**config.mk**
```make
export PLATFORM = ihp-sg13g2
export DESIGN_NAME = w5300_bus_scheduler
export DESIGN_NICKNAME = d
export VERILOG_FILES = /design/src/rtl/w5300_bus_scheduler.sv
export SDC_FILE = /design/constraint.sdc
export NUM_CORES = 1
export LEC_CHECK = 0
export BUFFER_PORTS_ARGS = -buffer_cell sg13g2_buf_4
export CORE_MARGIN = 17
export CORE_UTILIZATION = 43
export CTS_BUF_LIST = sg13g2_buf_8
export CTS_CLUSTER_SIZE = 6
export DETAILED_ROUTE_END_ITERATION = 10
export PLACE_DENSITY = 0.81
export SLEW_MARGIN = 20
export SYNTH_ARGS = -nofsm -noshare
export SYNTH_HDL_FRONTEND = slang
export SYNTH_SLANG_ARGS = --single-unit
```
**constraint.sdc**
```tcl
create_clock -name clk -period 5.05 [get_ports clk]
set_input_delay 0 -clock clk [delete_from_list [all_inputs] [get_ports clk]]
set_output_delay 0 -clock clk [all_outputs]
set_load 0.05 [all_outputs]
```
**src/rtl/w5300_bus_scheduler.sv**
```systemverilog
// Top-level sequencer and single-bus arbiter for the W5300 driver: runs common/ID/socket bring-up,
// then shares the w5300_interface bus between the IRQ handler and round-robin data channels.
module w5300_bus_scheduler #(
  parameter int          SOCKETS    = 2,
  parameter int          CHANNELS   = 4,
  parameter int          CLK_FREQ   = 100,
  parameter int          TIMEOUT_US = 60,
  parameter logic [9:0]  ID_ADDR    = 10'h3FE,
  parameter logic [15:0] ID_VALUE   = 16'h5300,
  parameter int          HS_RETRIES = 4,
  parameter int          MAX_REINIT = 3,
  localparam int         SW = (SOCKETS > 1) ? $clog2(SOCKETS) : 1,
  localparam int         CW = (CHANNELS > 1) ? $clog2(CHANNELS) : 1
) (
  input  logic                   clk,
  input  logic                   rst_n,
  input  logic                   int_n,
  input  logic                   bus_ready,
  input  logic [15:0]            bus_rd_data,
  output logic [10:0]            bus_addr,
  output logic [15:0]            bus_wr_data,
  output logic                   com_en,
  input  logic                   com_done,
  input  logic [10:0]            com_addr,
  input  logic [15:0]            com_wr_data,
  output logic                   sock_en,
  output logic [SW-1:0]          sock_sel,
  input  logic                   sock_done,
  input  logic [10:0]            sock_addr,
  input  logic [15:0]            sock_wr_data,
  output logic                   irq_en,
  input  logic                   irq_done,
  input  logic [10:0]            irq_addr,
  input  logic [15:0]            irq_wr_data,
  input  logic [CHANNELS-1:0]    ch_req,
  output logic [CHANNELS-1:0]    ch_gnt,
  input  logic                   ch_done,
  input  logic [11*CHANNELS-1:0] ch_addr,
  input  logic [16*CHANNELS-1:0] ch_wr_data,
  output logic [3:0]             state,
  output logic                   err,
  output logic [2:0]             err_code
);

  typedef enum logic [3:0] {
    ST_INIT      = 4'd0,
    ST_COMMON    = 4'd1,
    ST_HANDSHAKE = 4'd2,
    ST_SOCKCFG   = 4'd3,
    ST_IDLE      = 4'd4,
    ST_IRQ       = 4'd5,
    ST_CHAN      = 4'd6,
    ST_ERROR     = 4'd7,
    ST_FATAL     = 4'd8
  } state_t;

  localparam logic [31:0]         TO_CYC  = 32'(TIMEOUT_US * CLK_FREQ);
  localparam logic [CHANNELS-1:0] CH_ONE  = CHANNELS'(1'b1);
  localparam logic [10:0]         BUS_IDLE = 11'h400;

  state_t              state_r, state_nxt_s;
  logic [31:0]         wd_cnt_r;
  logic [7:0]          hs_cnt_r;
  logic [7:0]          reinit_cnt_r;
  logic [1:0]          int_sync_r;
  logic                irq_pend_s;
  logic                last_irq_r;
  logic [CW-1:0]       last_ch_r;
  logic [CW-1:0]       rr_pick_s;
  logic                rr_found_s;
  logic                wd_expired_s;
  logic [2:0]          err_code_r, err_code_nxt_s;
  logic                err_r;
  logic                com_en_r, sock_en_r, irq_en_r;
  logic [SW-1:0]       sock_sel_r;
  logic [CHANNELS-1:0] ch_gnt_r;

  assign irq_pend_s   = ~int_sync_r[1];
  assign wd_expired_s = (wd_cnt_r == TO_CYC - 32'd1);

  // Round-robin search starting one past the last granted channel.
  always_comb begin
    rr_found_s = 1'b0;
    rr_pick_s  = last_ch_r;
    for (int k = 1; k <= CHANNELS; k++) begin
      rr_pick_s  = (!rr_found_s && ch_req[(int'(last_ch_r) + k) % CHANNELS]) ?
                   CW'((int'(last_ch_r) + k) % CHANNELS) : rr_pick_s;
      rr_found_s = rr_found_s | ch_req[(int'(last_ch_r) + k) % CHANNELS];
    end
  end

  // Next-state and error-code decode; done is checked before the watchdog so it wins a tie.
  always_comb begin
    state_nxt_s    = state_r;
    err_code_nxt_s = err_code_r;
    case (state_r)
      ST_INIT: begin
        if (bus_ready) state_nxt_s = ST_COMMON;
        else           state_nxt_s = ST_INIT;
      end
      ST_COMMON: begin
        if (com_done)          state_nxt_s = ST_HANDSHAKE;
        else if (wd_expired_s) begin state_nxt_s = ST_ERROR; err_code_nxt_s = 3'd1; end
        else                   state_nxt_s = ST_COMMON;
      end
      ST_HANDSHAKE: begin
        if (bus_ready && bus_rd_data == ID_VALUE)           state_nxt_s = ST_SOCKCFG;
        else if (bus_ready && hs_cnt_r == 8'(HS_RETRIES - 1)) begin
          state_nxt_s = ST_ERROR; err_code_nxt_s = 3'd2;
        end
        else                                                state_nxt_s = ST_HANDSHAKE;
      end
      ST_SOCKCFG: begin
        if (sock_done && sock_sel_r == SW'(SOCKETS - 1)) state_nxt_s = ST_IDLE;
        else if (sock_done)                              state_nxt_s = ST_SOCKCFG;
        else if (wd_expired_s) begin state_nxt_s = ST_ERROR; err_code_nxt_s = 3'd3; end
        else                                             state_nxt_s = ST_SOCKCFG;
      end
      ST_IDLE: begin
        // A pending IRQ yields once to waiting channels after it was just serviced.
        if (irq_pend_s && !(last_irq_r && rr_found_s)) state_nxt_s = ST_IRQ;
        else if (rr_found_s)                          state_nxt_s = ST_CHAN;
        else                                          state_nxt_s = ST_IDLE;
      end
      ST_IRQ: begin
        if (irq_done)          state_nxt_s = ST_IDLE;
        else if (wd_expired_s) begin state_nxt_s = ST_ERROR; err_code_nxt_s = 3'd4; end
        else                   state_nxt_s = ST_IRQ;
      end
      ST_CHAN: begin
        if (ch_done)           state_nxt_s = ST_IDLE;
        else if (wd_expired_s) begin state_nxt_s = ST_ERROR; err_code_nxt_s = 3'd5; end
        else                   state_nxt_s = ST_CHAN;
      end
      ST_ERROR: begin
        if (wd_cnt_r == 32'd15 && reinit_cnt_r == 8'(MAX_REINIT)) begin
          state_nxt_s = ST_FATAL; err_code_nxt_s = 3'd7;
        end
        else if (wd_cnt_r == 32'd15) state_nxt_s = ST_INIT;
        else                         state_nxt_s = ST_ERROR;
      end
      ST_FATAL: state_nxt_s = ST_FATAL;
      default:  state_nxt_s = ST_INIT;
    endcase
  end

  // State, counters, synchronizer and registered client controls.
  always_ff @(posedge clk or negedge rst_n) begin
    if (!rst_n) begin
      state_r      <= ST_INIT;
      wd_cnt_r     <= 32'd0;
      hs_cnt_r     <= 8'd0;
      reinit_cnt_r <= 8'd0;
      int_sync_r   <= 2'b11;
      last_irq_r   <= 1'b0;
      last_ch_r    <= CW'(CHANNELS - 1);
      err_r        <= 1'b0;
      err_code_r   <= 3'd0;
      com_en_r     <= 1'b0;
      sock_en_r    <= 1'b0;
      irq_en_r     <= 1'b0;
      sock_sel_r   <= '0;
      ch_gnt_r     <= '0;
    end else begin
      state_r    <= state_nxt_s;
      int_sync_r <= {int_sync_r[0], int_n};
      wd_cnt_r   <= (state_nxt_s != state_r) ? 32'd0 :
                    (wd_cnt_r == 32'hFFFF_FFFF) ? wd_cnt_r : wd_cnt_r + 32'd1;
      hs_cnt_r   <= (state_r != ST_HANDSHAKE) ? 8'd0 :
                    (bus_ready ? hs_cnt_r + 8'd1 : hs_cnt_r);
      reinit_cnt_r <= (state_r == ST_ERROR && state_nxt_s == ST_INIT) ?
                      reinit_cnt_r + 8'd1 : reinit_cnt_r;
      err_r      <= err_r | (state_nxt_s == ST_ERROR) | (state_nxt_s == ST_FATAL);
      err_code_r <= err_code_nxt_s;
      com_en_r   <= (state_nxt_s == ST_COMMON);
      sock_en_r  <= (state_nxt_s == ST_SOCKCFG);
      irq_en_r   <= (state_nxt_s == ST_IRQ);
      sock_sel_r <= (state_nxt_s != ST_SOCKCFG) ? '0 :
                    ((state_r == ST_SOCKCFG && sock_done) ? sock_sel_r + SW'(1) : sock_sel_r);
      if (state_r == ST_IDLE && state_nxt_s == ST_IRQ) begin
        last_irq_r <= 1'b1;
      end else if (state_r == ST_IDLE && state_nxt_s == ST_CHAN) begin
        last_irq_r <= 1'b0;
        last_ch_r  <= rr_pick_s;
      end else begin
        last_irq_r <= last_irq_r;
        last_ch_r  <= last_ch_r;
      end
      ch_gnt_r <= (state_nxt_s != ST_CHAN) ? '0 :
                  ((state_r == ST_IDLE) ? (CH_ONE << rr_pick_s) : ch_gnt_r);
    end
  end

  // Bus mux: the client owning the current state drives the interface.
  always_comb begin
    bus_addr    = BUS_IDLE;
    bus_wr_data = 16'h0000;
    case (state_r)
      ST_COMMON:    begin bus_addr = com_addr;           bus_wr_data = com_wr_data;  end
      ST_HANDSHAKE: begin bus_addr = {1'b1, ID_ADDR};    bus_wr_data = 16'h0000;     end
      ST_SOCKCFG:   begin bus_addr = sock_addr;          bus_wr_data = sock_wr_data; end
      ST_IRQ:       begin bus_addr = irq_addr;           bus_wr_data = irq_wr_data;  end
      ST_CHAN: begin
        bus_addr    = ch_addr[11*last_ch_r +: 11];
        bus_wr_data = ch_wr_data[16*last_ch_r +: 16];
      end
      default:      begin bus_addr = BUS_IDLE;           bus_wr_data = 16'h0000;     end
    endcase
  end

  assign state    = state_r;
  assign err      = err_r;
  assign err_code = err_code_r;
  assign com_en   = com_en_r;
  assign sock_en  = sock_en_r;
  assign sock_sel = sock_sel_r;
  assign irq_en   = irq_en_r;
  assign ch_gnt   = ch_gnt_r;

endmodule
```
After elaboration in Yosys (flattened, before gate mapping)
Cells that the tools add are included.
W data, S select, Z words.
Cells by class
  add/sub/neg operators: 8
  multipliers: 1
  divide/modulo/power cells: 0
  $lt $le $gt $ge: 4
  eq/ne operators: 37
  shift operators: 3
  muxes and demuxes: 58
  bitwise operators: 11
  reduce and logical (&&, ||, !) cells: 30
Operators by type and width (number)
  $mux W32: 2
  $pmux W16 S4: 1
  $shiftx A64 B7 Y16: 1
  $mux W3: 20
  $pmux W11 S5: 1
  $shiftx A44 B7 Y11: 1
  $pmux W4 S9: 1
  $add A32 B1 Y32 const B: 1
  $eq A32 B13 Y1 const B: 1
  $eq A32 B32 Y1 const B: 1
  $eq A32 B4 Y1 const B: 1
  $eq A4 B3 Y1 const B: 7
  $ne A2 B2 Y1 const B: 13
  $mux W2: 9
  $pmux W3 S6: 1
  $add A8 B1 Y8 const B: 2
  $eq A16 B15 Y1 const B: 1
  $eq A8 B2 Y1 const B: 2
  $lt A3 B4 Y1 const B: 4
  $mux W8: 2
  $mux W1: 14
  $logic_and A1 B1 Y1: 13
  $reduce_and A13 Y1: 1
  $eq A4 B2 Y1 const B: 3
  21 further kinds: 49
Word-level totals
  bits in registers: 69
  bits in latches: 0
  memory bits (writable): 0
  memory bits (read-only): 0
  input bits: 217
  output and inout bits: 43
  word-level logic and storage cells: 166
  memories: 0

Longest topological paths before layout
Gate-level depths: netlist of the first run.
  word-level depth: 18
  gate-level depth with buffers: 12
  mapped depth without buffers: 8

Least setup slack after synthesis of the first run
Ideal clock, no wire load.
  kind: reg-to-reg
  start: register state_r[3], in the netlist state[3]
  end: register wd_cnt_r[29]
  setup time: 0.136 ns
  arrival time: 1.654 ns
  data required time: 4.914 ns
  setup slack: 3.260 ns
  cell stages (with the launch flop): 13
  path buffers: 5
  period minus slack after synthesis: 1.790 ns
  path through: dfrbpq_1 buf_2 or2_1 buf_2 nor2_1 buf_1 a22oi_1 or4_1 and4_1 nand3b_1 buf_4 buf_1 nor4_2
On the way
  longest elaborated chain between the ends: 4
  elaborated cells between the ends (all ways): 13
  those cells by class: 10 x eq/ne; 2 x mux; 1 x reduce/logical
Ends and longest elaborated chain
  start, declared: line 61  | state_t state_r, state_nxt_s;
  start signal, assigned: line 165  | state_r <= state_nxt_s;
  $eq A4 B4 Y1, or another cell as far along: line 96  | case (state_r)
  $pmux W4 S9: line 96
  $ne A4 B4 Y1 *: line 167  | wd_cnt_r <= (state_nxt_s != state_r) ? 32'd0 :
  $ne A2 B2 Y1 (no source line) or $mux W32 (tied branches)
  end signal, assigned: line 167
  end, declared: line 62  | logic [31:0] wd_cnt_r;
Mark *: on every way between the ends. The rest lies on a longest branch, timed or not.
A chain may end at the register's enable or synchronous reset.

Final worst setup path of the first run
  start: register state_r[0], in the netlist state[0]
  end: register wd_cnt_r[25]
The elaborated chain is that of the path after synthesis.

==> results of run 1 <==
## path summary, 6_finish.rpt
check                                 to          start  slack [ns]
setup reg to reg            wd_cnt_r[25]       state[0]        2.42
min in group asynchronous    wd_cnt_r[8]          rst_n        0.34
hold / removal                  sock_sel      sock_done        0.05
max in group asynchronous    hs_cnt_r[1]          rst_n        3.80
setup / recovery            wd_cnt_r[25]       state[0]        2.42
hold reg to reg            int_sync_r[1]  int_sync_r[0]        0.19
## kinds of logic (layout without fill, tap and decap cells)
kind of cell | Yosys count | in the layout | synth area share
compound gates | 75 | 75 | 0.08237
mux | 35 | 35 | 0.1218
simple gates | 303 | 303 | 0.3133
flops | 69 | 69 | 0.3507
xor+xnor | 41 | 41 | 0.06175
buf+inv | 76 | 365 | 0.07004
## synthesized netlist by cell type (all sizes together), types with 17 or more instances
cell / n / area [um^2]
mux4: 27 / 1029
nor4: 19 / 272.2
xor2: 24 / 348.4
nor3: 52 / 696.7
a21oi: 20 / 181.4
inv: 27 / 147.0
nor2: 44 / 319.3
a22oi: 24 / 260.4
o21ai: 17 / 154.2
dfrbpq: 69 / 3380
xnor2: 17 / 246.8
nand2: 71 / 522.5
buf: 49 / 528.0
nand3: 37 / 335.7
## where the power goes
part           internal, W  switching, W
registers         0.000806     0.0000257
logic             0.000473      0.000765
clock network     0.000251      0.000153
total              0.00153      0.000944
## through the flow
step | setup WS (ns) | hold WS [ns] | total power, W | util | instance area [um^2]
2_1_floorplan | 3.260 | 0.05084 | 0.001692 | - | 9638
3_3_place_gp | 2.605 | 0.1240 | 0.002052 | 0.6006 | 13220
3_5_place_dp | 2.501 | 0.1243 | 0.002058 | 0.6006 | 13220
4_1_cts | 2.471 | 0.03332 | 0.002468 | 0.6238 | 13730
5_1_grt | 2.178 | 0.03546 | 0.002581 | 0.6238 | 13730
6_report | 2.422 | 0.05073 | 0.002474 | 0.6238 | 13730
## layout make-up
type	instances	area (um^2)
fillers	1147	8279
multi-input cells	454	5583
repair buffers	310	4157
flip-flops and latches	69	3380
clock buffers	17	401.0
inverters	27	147.0
clock inverters	11	59.88
## layer usage
layer,up-vias,global-route usage,part of all wire
Metal3,165,0.1945,0.49
Metal1,2817,-,-
Metal4,0,0.004252,0.045
Metal5,-,0,0
Metal2,2500,0.2790,0.46
## worst register-to-register path, stage delays in order (launching register included)
cell and delay, ns:
dfrbpq_1 0.24, buf_1 0.18, nand2_1 0.18, nor2_1 0.26, nand2_1 0.12, o21ai_1 0.20, nor3_1 0.12, nand3b_1 0.35
buf_1 0.27, buf_1 0.23, buf_1 0.23, nor3_2 0.13
## registers in the layout (all words and copies together), names as in the netlist
| register | cells |
|---|---|
| err | 1 |
| sock_sel | 1 |
| hs_cnt_r | 8 |
| int_sync_r | 2 |
| err_code | 3 |
| reinit_cnt_r | 8 |
| ch_gnt | 4 |
| irq_en | 1 |
| state | 4 |
| sock_en | 1 |
| com_en | 1 |
| last_irq_r | 1 |
| wd_cnt_r | 32 |
| last_ch_r | 2 |
==> impl_metrics.tcl, run 1 <==
set metrics [dict create \
    maxSlewHeadroom 0.8290 \
    wl_metal4_um 1352 \
    drv_fanout 1 \
    finalCritPeriodShare 0.5203 \
    grt_pass1_wl_um 43350 \
    rsz0062_at_grt "no" \
    worstPathMaxFanout 8 \
    cpPeakStageDelay_ns 0.35 \
    syn-instance-count 599 \
    grtUsageTotal 0.1171 \
    num_vias 5482 \
    drt-pass1-iter-count 5 \
    drt-vias-per-instance 6.173 \
    first_iter_violations 340 \
    antenna_found_initial 0 \
    syn-num-nets 816 \
    netlist_area_mm2 0.009638 \
    critPathKind "register to register" \
    gp_congestion 0.5518 \
    drc 0 \
    ys_warn_count 1 \
    taps 0 \
    critPathRequiredTime_ns 5.14 \
    setup_viol 0 \
    yosysUniqueCellTypes 34 \
    die_w_um 183.7 \
    cts_max_path_buffers 2 \
    drive_gt1_frac 0.3559 \
    cts_buffers 17 \
    final_cell_mix "buf_4 (259), nand2_1 (69), dfrbpq_1 (69), buf_1 (48), nor2_1 (44)" \
    crit_family "simple AND/OR/NAND/NOR gates" \
    cp.buffers_inverters 4 \
    ir_drop_uv 4082 \
    drv_cap 0 \
    die_y_um 183.7 \
    cp-start-kind "register" \
    grt_pass1_vias 5440 \
    antennaDiodeCount 0 \
    final_cells 888 \
    dp_cells 857 \
    metal2_length_um 13870 \
    grt_max_degree 17 \
    violations "fanout limit" \
    endpoint_kind "register" \
    worst-path-stages 11 \
    layout_min_cycle_time_ns 2.628 \
    ant_nets 0 \
    cts.clk_slew.worst_paths_ns 0.03 \
    hpwl_um 26420 \
    insertion_delay_ns 0.23 \
    wire_per_inst_um 33.90 \
    grt.overflow.total 0 \
    reg2regPathDepth 11 \
    wl_metal3_um 14880 \
    p_leak_nw 626.4 \
    final_common_cell "buf_4" \
    worstPathArrival_ns 2.72 \
    skew_ns 0.007164 \
    cts_tree "built" \
    ys_seq_area_frac 0.3507 \
    outcome "complete, but fails checks" \
    root_buffer "buf_8" \
    synth-seq-cells 69 \
    fmax_ghz 0.3806 \
    path_common_cell "buf_1" \
    cts-htree-levels 4 \
    finalWirelength_um 30100 \
    cts_setup_buffers 0 \
    min_path_cells 4 \
    die_area_mm2 0.03375 \
    path_cells "buf_1 > nand2_1 > nor2_1 > nand2_1 > o21ai_1 > nor3_1 > nand3b_1 > buf_1 > buf_1 > buf_1 > nor3_2" \
    fin_setup_tns_ns 0 \
    worstMarginPinSlew_ns 0.4288 \
    hold_buffers 3 \
    coreArea_mm2 0.02201 \
    cts_resized 0 \
    num_io_pins 260 \
    critical-path-slowest-cell "nand3b_1" \
    area_growth_pct 42.43 \
    io_buffers 259 \
    drv_slew 0 \
    hp-class "input port to register" \
    powerDensity_mw_per_mm2 180.2 \
    clock_sinks 69 \
    synth.avg_cell_area_um2 16.09 \
    synth_ff_type "dfrbpq_1" \
    nets 1096 \
    rows 39 \
    hold_violations 0 \
    floorplan.initialDensity 0.4380 \
]
Power figures use the tool's default switching activity.
==> run 2, diff against run 1 <==
clock period = 2.5 ns   (was 5.05 ns; I/O delays follow)
==> run 2 against run 1 <==
Against the previous run: the run still ends with fanout limit unresolved; clock power rose by 100%; sequential cell count did not move; core utilization rose by 0.21 points; largest power group unchanged.
==> impl_metrics.tcl, run 2 (synthesis results as in run 1) <==
set metrics [dict create \
    violations "fanout limit" \
    powerDensity_mw_per_mm2 362.7 \
    rows 39 \
    r2r_start "state[1]" \
    drive_gt1_frac 0.3546 \
    ir_drop_uv 19470 \
    use_metal3 0.1925 \
    critPathKind "register to register" \
    cts_tree "built" \
    power.switching_w 0.001889 \
    antennaDiodeCount 0 \
    nets 1102 \
    fin_setup_tns_ns 0 \
    ant_nets 0 \
    ff2ff_setup_slack_ns 0.48 \
    die_w_um 183.7 \
    metal2_length_um 13640 \
    grt_pass1_vias 5292 \
    coreArea_mm2 0.02201 \
    path_cells "buf_1 > nand2b_1 > nor3_1 > a221oi_1 > o21ai_1 > nor3_2 > xnor2_1 > buf_1 > nor3_2" \
    cp-start-kind "register" \
    maxSlewHeadroom 0.8384 \
    hp-class "input port to register" \
    first_iter_violations 355 \
    final_cell_mix "buf_4 (259), nand2_1 (69), dfrbpq_1 (69), buf_1 (53), nor2_1 (44)" \
    worstMarginPinSlew_ns 0.4051 \
    largestRegisters "wd_cnt_r (32), hs_cnt_r (8), reinit_cnt_r (8)" \
    p_leak_nw 622.0 \
    cts-htree-levels 4 \
    num_vias 5505 \
    use_metal2 0.2739 \
    endpoint_kind "register" \
    root_buffer "buf_8" \
    taps 0 \
    grt.overflow.total 0 \
    busiest_layer "Metal2" \
    cts_buffers 17 \
    min_path_cells 4 \
    insertion_delay_ns 0.23 \
    rsz0062_at_grt "no" \
    drc 0 \
    layout_min_cycle_time_ns 2.018 \
    drv_slew 0 \
    p_clk_frac 0.162 \
    drt-pass1-iter-count 5 \
    power.share.sequential 0.339 \
    reg2regPathDepth 9 \
    num_io_pins 260 \
    power_report.internal_total_w 0.003107 \
    min-delay-start "sock_done" \
    wl_metal4_um 1560 \
    final_core_util 0.6259 \
    hold_violations 0 \
    finalCritPeriodShare 0.8073 \
    grt_pass1_wl_um 42510 \
    setup_viol 0 \
    cts.clk_slew.worst_paths_ns 0.03 \
    crit_family "simple AND/OR/NAND/NOR gates" \
    reg2reg_to "wd_cnt_r[19]" \
    clock_sinks 69 \
    gp_congestion 0.5535 \
    worstPathMaxFanout 8 \
    combPwrFrac 0.499 \
    drv_cap 0 \
    final_common_cell "buf_4" \
    netSwitchingFraction 0.3780 \
    worstPathArrival_ns 2.12 \
    grtUsagemetal4 0.007441 \
    hold_end "sock_sel" \
    area_growth_pct 42.90 \
    cts_max_path_buffers 2 \
    wl_metal3_um 14790 \
    grtUsageTotal 0.1161 \
    outcome "complete, but fails checks" \
    fmax_ghz 0.4955 \
    cpPeakStageDelay_ns 0.39 \
    antenna_found_initial 0 \
    hpwl_um 26680 \
    grt_max_degree 17 \
    power_w 0.004996 \
    largest_reg_flops 32 \
    drt-vias-per-instance 6.158 \
    floorplan.initialDensity 0.4380 \
    drv_fanout 1 \
    critical-path-slowest-cell "xnor2_1" \
    io_buffers 259 \
    finalWirelength_um 29980 \
    critPathRequiredTime_ns 2.60 \
    wire_per_inst_um 33.54 \
    die_y_um 183.7 \
    skew_ns 0.006774 \
    cp.buffers_inverters 2 \
    die_area_mm2 0.03375 \
    top_register "wd_cnt_r" \
]
[run 2: cell count changes in the layout (fill, tap and decap cells not counted)]
| cell | delta |
|---|---|
| buf_1 | +5 |
| buf_2 | +1 |
[run 2: timing repair]
item / 4_1_cts / 5_1_grt
endpoints found under the hold margin: 4 / 0
setup buffers: 0 / 0
hold buffers: 3 / 0
setup endpoints to repair: 0 / 0
resized for setup: 0 / 0
[run 2: area by class of cell]
type | instances | area [um^2]
fill | 1137 | 8234
multi-input combinational | 454 | 5583
timing repair buffer | 316 | 4202
sequential | 69 | 3380
clock buffer | 17 | 401.0
inverter | 27 | 147.0
clock inverter | 11 | 59.88
[run 2: power by group through the flow]
stage	clock [W]	sequential, W	combinational [W]
floorplan	0	0.00176	0.00166
global placement	0	0.00170	0.00246
detailed placement	0	0.00170	0.00248
CTS	0.000824	0.00169	0.00249
global route	0.000866	0.00170	0.00265
finish	0.000810	0.00169	0.00249
[run 2: layer usage]
layer / vias to the layer above / part of all wire
Metal1: 2827 / -
Metal5: - / 0
Metal2: 2481 / 0.45
Metal4: 0 / 0.052
Metal3: 197 / 0.49
[run 2: worst register-to-register path: cells and delay by family (launching register included)]
family	cells	stage delay, ns
and+or+nand+nor	4	0.54
DFF	1	0.24
AOI/OAI and AO/OA	2	0.25
xor gates and xnor gates	1	0.39
buffers and inverters	2	0.46
[run 2: how the worst max path moves through the flow]
stage | cells after the start | from | endpoint | slack (ns)
after global placement | 9 | state[0] | wd_cnt_r[27] | 0.53
after floorplan | 12 | state[3] | wd_cnt_r[29] | 0.71
after global routing | 9 | state[1] | wd_cnt_r[24] | 0.32
final | 9 | state[1] | wd_cnt_r[19] | 0.48
after CTS | 8 | wd_cnt_r[2] | wd_cnt_r[19] | 0.50
after detailed placement | 8 | wd_cnt_r[2] | wd_cnt_r[21] | 0.52
[run 2: metrics by stage]
step / std cells / cell area [um^2] / setup WS (ns) / hold slack (ns)
CTS: 894 / 13770 / 0.4981 / 0.04845
detailed placement: 863 / 13260 / 0.5151 / 0.1248
global route: 894 / 13770 / 0.3216 / 0.05473
finish: 894 / 13770 / 0.4818 / 0.05584
global placement: 863 / 13260 / 0.5325 / 0.1240
floorplan: 599 / 9638 / 0.7096 / 0.05084
==> run 3, diff against run 2 <==
ABC_AREA = 1   (was not set)
PLACE_DENSITY = 0.84   (was 0.81)
clock period = 1.8 ns   (was 2.5 ns; I/O delays follow)
==> run 3 against run 2 <==
Against the previous run: the flow finishes with violations (fanout limit, setup timing); sequential share of layout area fell by 1.6 points; clock power increased by 41%; synthesized cell count increased by 30%; via count is 19% higher; critical endpoint is now wd_cnt_r[28]; largest cell class unchanged; largest power group unchanged.
==> impl_metrics.tcl, run 3 <==
set metrics [dict create \
    finalCritPeriodShare 1.067 \
    first_iter_violations 428 \
    synth_comb_area_leader "simple AND/OR/NAND/NOR gates" \
    die_area_mm2 0.03333 \
    largest_reg_flops 32 \
    num_vias 6537 \
    layout_min_cycle_time_ns 1.921 \
    ant_nets 0 \
    synth_ff_type "dfrbpq_1" \
    seqCellArea_mm2 0.003400 \
    yosysUniqueCellTypes 29 \
    clock_sinks 69 \
    syn-num-nets 998 \
    final_core_util 0.6987 \
    path_cells "nand2_2 > nor3_2 > nand4_1 > nor3_2 > nand4_1 > nor3_2 > nand3_1 > buf_2 > nor2_2 > nand2_2 > nor3_2 > buf_1 > buf_2 > buf_1 > nor2_2 > nand2_1 > nand2_2" \
    multi_input_area_mm2 0.005144 \
    violations "fanout limit, setup timing" \
    endpoint_kind "register" \
    final_common_cell "buf_4" \
    synth.avg_cell_area_um2 12.15 \
    drv_fanout 1 \
    insertion_delay_ns 0.23 \
    netlist_area_mm2 0.009489 \
    io_buffers 259 \
    drive_gt1_frac 0.3447 \
    grt_pass1_wl_um 44110 \
    floorplan.initialDensity 0.4469 \
    hp-class "input port to register" \
    worstMarginPinSlew_ns 0.2691 \
    cpPeakStageDelay_ns 0.19 \
    nets 1380 \
    cts_buffers 17 \
    antennaDiodeCount 0 \
    rsz0062_at_grt "yes" \
    drv_slew 0 \
    synth_compound_area_frac 0.2323 \
    ys_seq_area_frac 0.3562 \
    worstPathArrival_ns 2.03 \
    wire_per_inst_um 26.58 \
    root_buffer "buf_8" \
    grt_max_degree 17 \
    rows 38 \
    die_w_um 182.6 \
    path_common_cell "nor3_2" \
    final_cell_mix "buf_4 (268), inv_1 (137), o21ai_1 (111), buf_1 (103), nand2_1 (86)" \
    hold_violations 0 \
    setup_viol 32 \
    taps 0 \
    gp_congestion 0.6327 \
    grt.overflow.total 0 \
    p_leak_nw 521.3 \
    post_synth_xor_area_fraction 0.03977 \
    outcome "complete, but fails checks" \
    antenna_found_initial 0 \
    synth-seq-cells 69 \
    num_io_pins 260 \
    dp_worst_setup_slack_ns -0.06817 \
    syn-instance-count 781 \
    critPathKind "register to register" \
    hpwl_um 26090 \
    n_fill_cell 1074 \
    synthSimpleGateAreaFrac 0.2516 \
    critPathRequiredTime_ns 1.91 \
    cts.clk_slew.worst_paths_ns 0.03 \
    muxShareOfSynthArea 0 \
    synthTopCellsByArea "dfrbpq_1 (36%), o21ai_1 (11%), inv_1 (7.6%)" \
    worstPathMaxFanout 3 \
    finalWirelength_um 31240 \
    final.setup.worst_slack_ns -0.1207 \
    critical-path-slowest-cell "dfrbpq_2" \
    synth.most_common_cell "inv_1" \
    cts-htree-levels 4 \
    area_growth_pct 56.35 \
    ir_drop_uv 11270 \
    drt-vias-per-instance 5.563 \
    fmax_ghz 0.5207 \
    skew_ns 0.004311 \
    drv_cap 0 \
    die_y_um 182.6 \
    grtUsageTotal 0.1181 \
    synth_top_area_cell "dfrbpq_1" \
    top_register "wd_cnt_r" \
    ys_warn_count 1 \
    synth_top_area_frac 0.3562 \
    ys_top_cells_by_count "inv_1 (133), o21ai_1 (111), nand2_1 (99)" \
    drc 0 \
    powerDensity_mw_per_mm2 513.2 \
    largestRegisters "wd_cnt_r (32), hs_cnt_r (8), reinit_cnt_r (8)" \
    cts_tree "built" \
    cts_max_path_buffers 2 \
    maxSlewHeadroom 0.8927 \
    cp-start-kind "register" \
    coreArea_mm2 0.02124 \
    drt-pass1-iter-count 4 \
    grt_pass1_vias 5991 \
]
[run 3: cells by family (layout without fill, tap and decap cells)]
family / Yosys count / after routing
AO/OA/AOI/OAI: 226 / 226
XOR/XNOR: 26 / 26
buffers and inverters: 176 / 570
flip-flops: 69 / 69
AND/OR/NAND/NOR: 284 / 284
[run 3: critical path, delay by kind of cell (launching register included)]
| kind | cells | cell delay, ns |
|---|---|---|
| AND/OR/NAND/NOR | 13 | 1.23 |
| buffers and inverters | 4 | 0.40 |
| flip-flops | 1 | 0.19 |
[run 3: layout make-up]
class                   count  area share
multi-input cells         536      0.3467
repair buffers            405      0.3412
flip-flops and latches     69      0.2292
inverters                 134     0.05075
clock buffers              17     0.02703
clock inverters            14    0.005136
[run 3: worst paths after layout]
kind                                from  cells past startpoint             to  slack [ns]
max                          wd_cnt_r[1]                     17   wd_cnt_r[28]       -0.12
min                            sock_done                      5       sock_sel        0.11
max reg2reg                  wd_cnt_r[1]                     17   wd_cnt_r[28]       -0.12
min reg2reg                int_sync_r[0]                      0  int_sync_r[1]        0.20
max in group asynchronous          rst_n                      5       sock_sel        0.85
min in group asynchronous          rst_n                      2   wd_cnt_r[18]        0.35
[run 3: power by group]
part           switching, W  total [W]  internal, W
registers          0.000103    0.00247      0.00236
logic               0.00250    0.00400      0.00151
clock network      0.000434    0.00114     0.000709
total               0.00303    0.00761      0.00458
[run 3: timing repair]
item,4_1_cts,5_1_grt
pin swaps,1,22
gates resized for setup,9,80
hold buffers,3,0
endpoints found under the setup margin,48,63
setup buffers,17,22
hold endpoints to repair,6,0
[run 3: layer usage]
| metal | share of wire | wire length (um) | up-vias | track usage |
|---|---|---|---|---|
| Metal5 | 0.00035 | 11 | - | 0 |
| Metal4 | 0.048 | 1496 | 7 | 0 |
| Metal3 | 0.49 | 15220 | 277 | 0.2050 |
| Metal2 | 0.46 | 14510 | 2839 | 0.2745 |
| Metal1 | - | - | 3414 | - |
[run 3: per-stage QoR]
step	power, W	area, um^2	TNS, ns	hold WS (ns)	instances
after floorplan	0.004773	9502	-7.833	0.05084	781
after global placement	0.006147	13700	0	0.1225	1103
after detailed placement	0.006213	13700	-0.8467	0.1238	1103
after CTS	0.007400	14380	0	0.08922	1154
after global routing	0.008041	14840	-8.580	0.1317	1175
final	0.007613	14840	-2.641	0.1081	1175
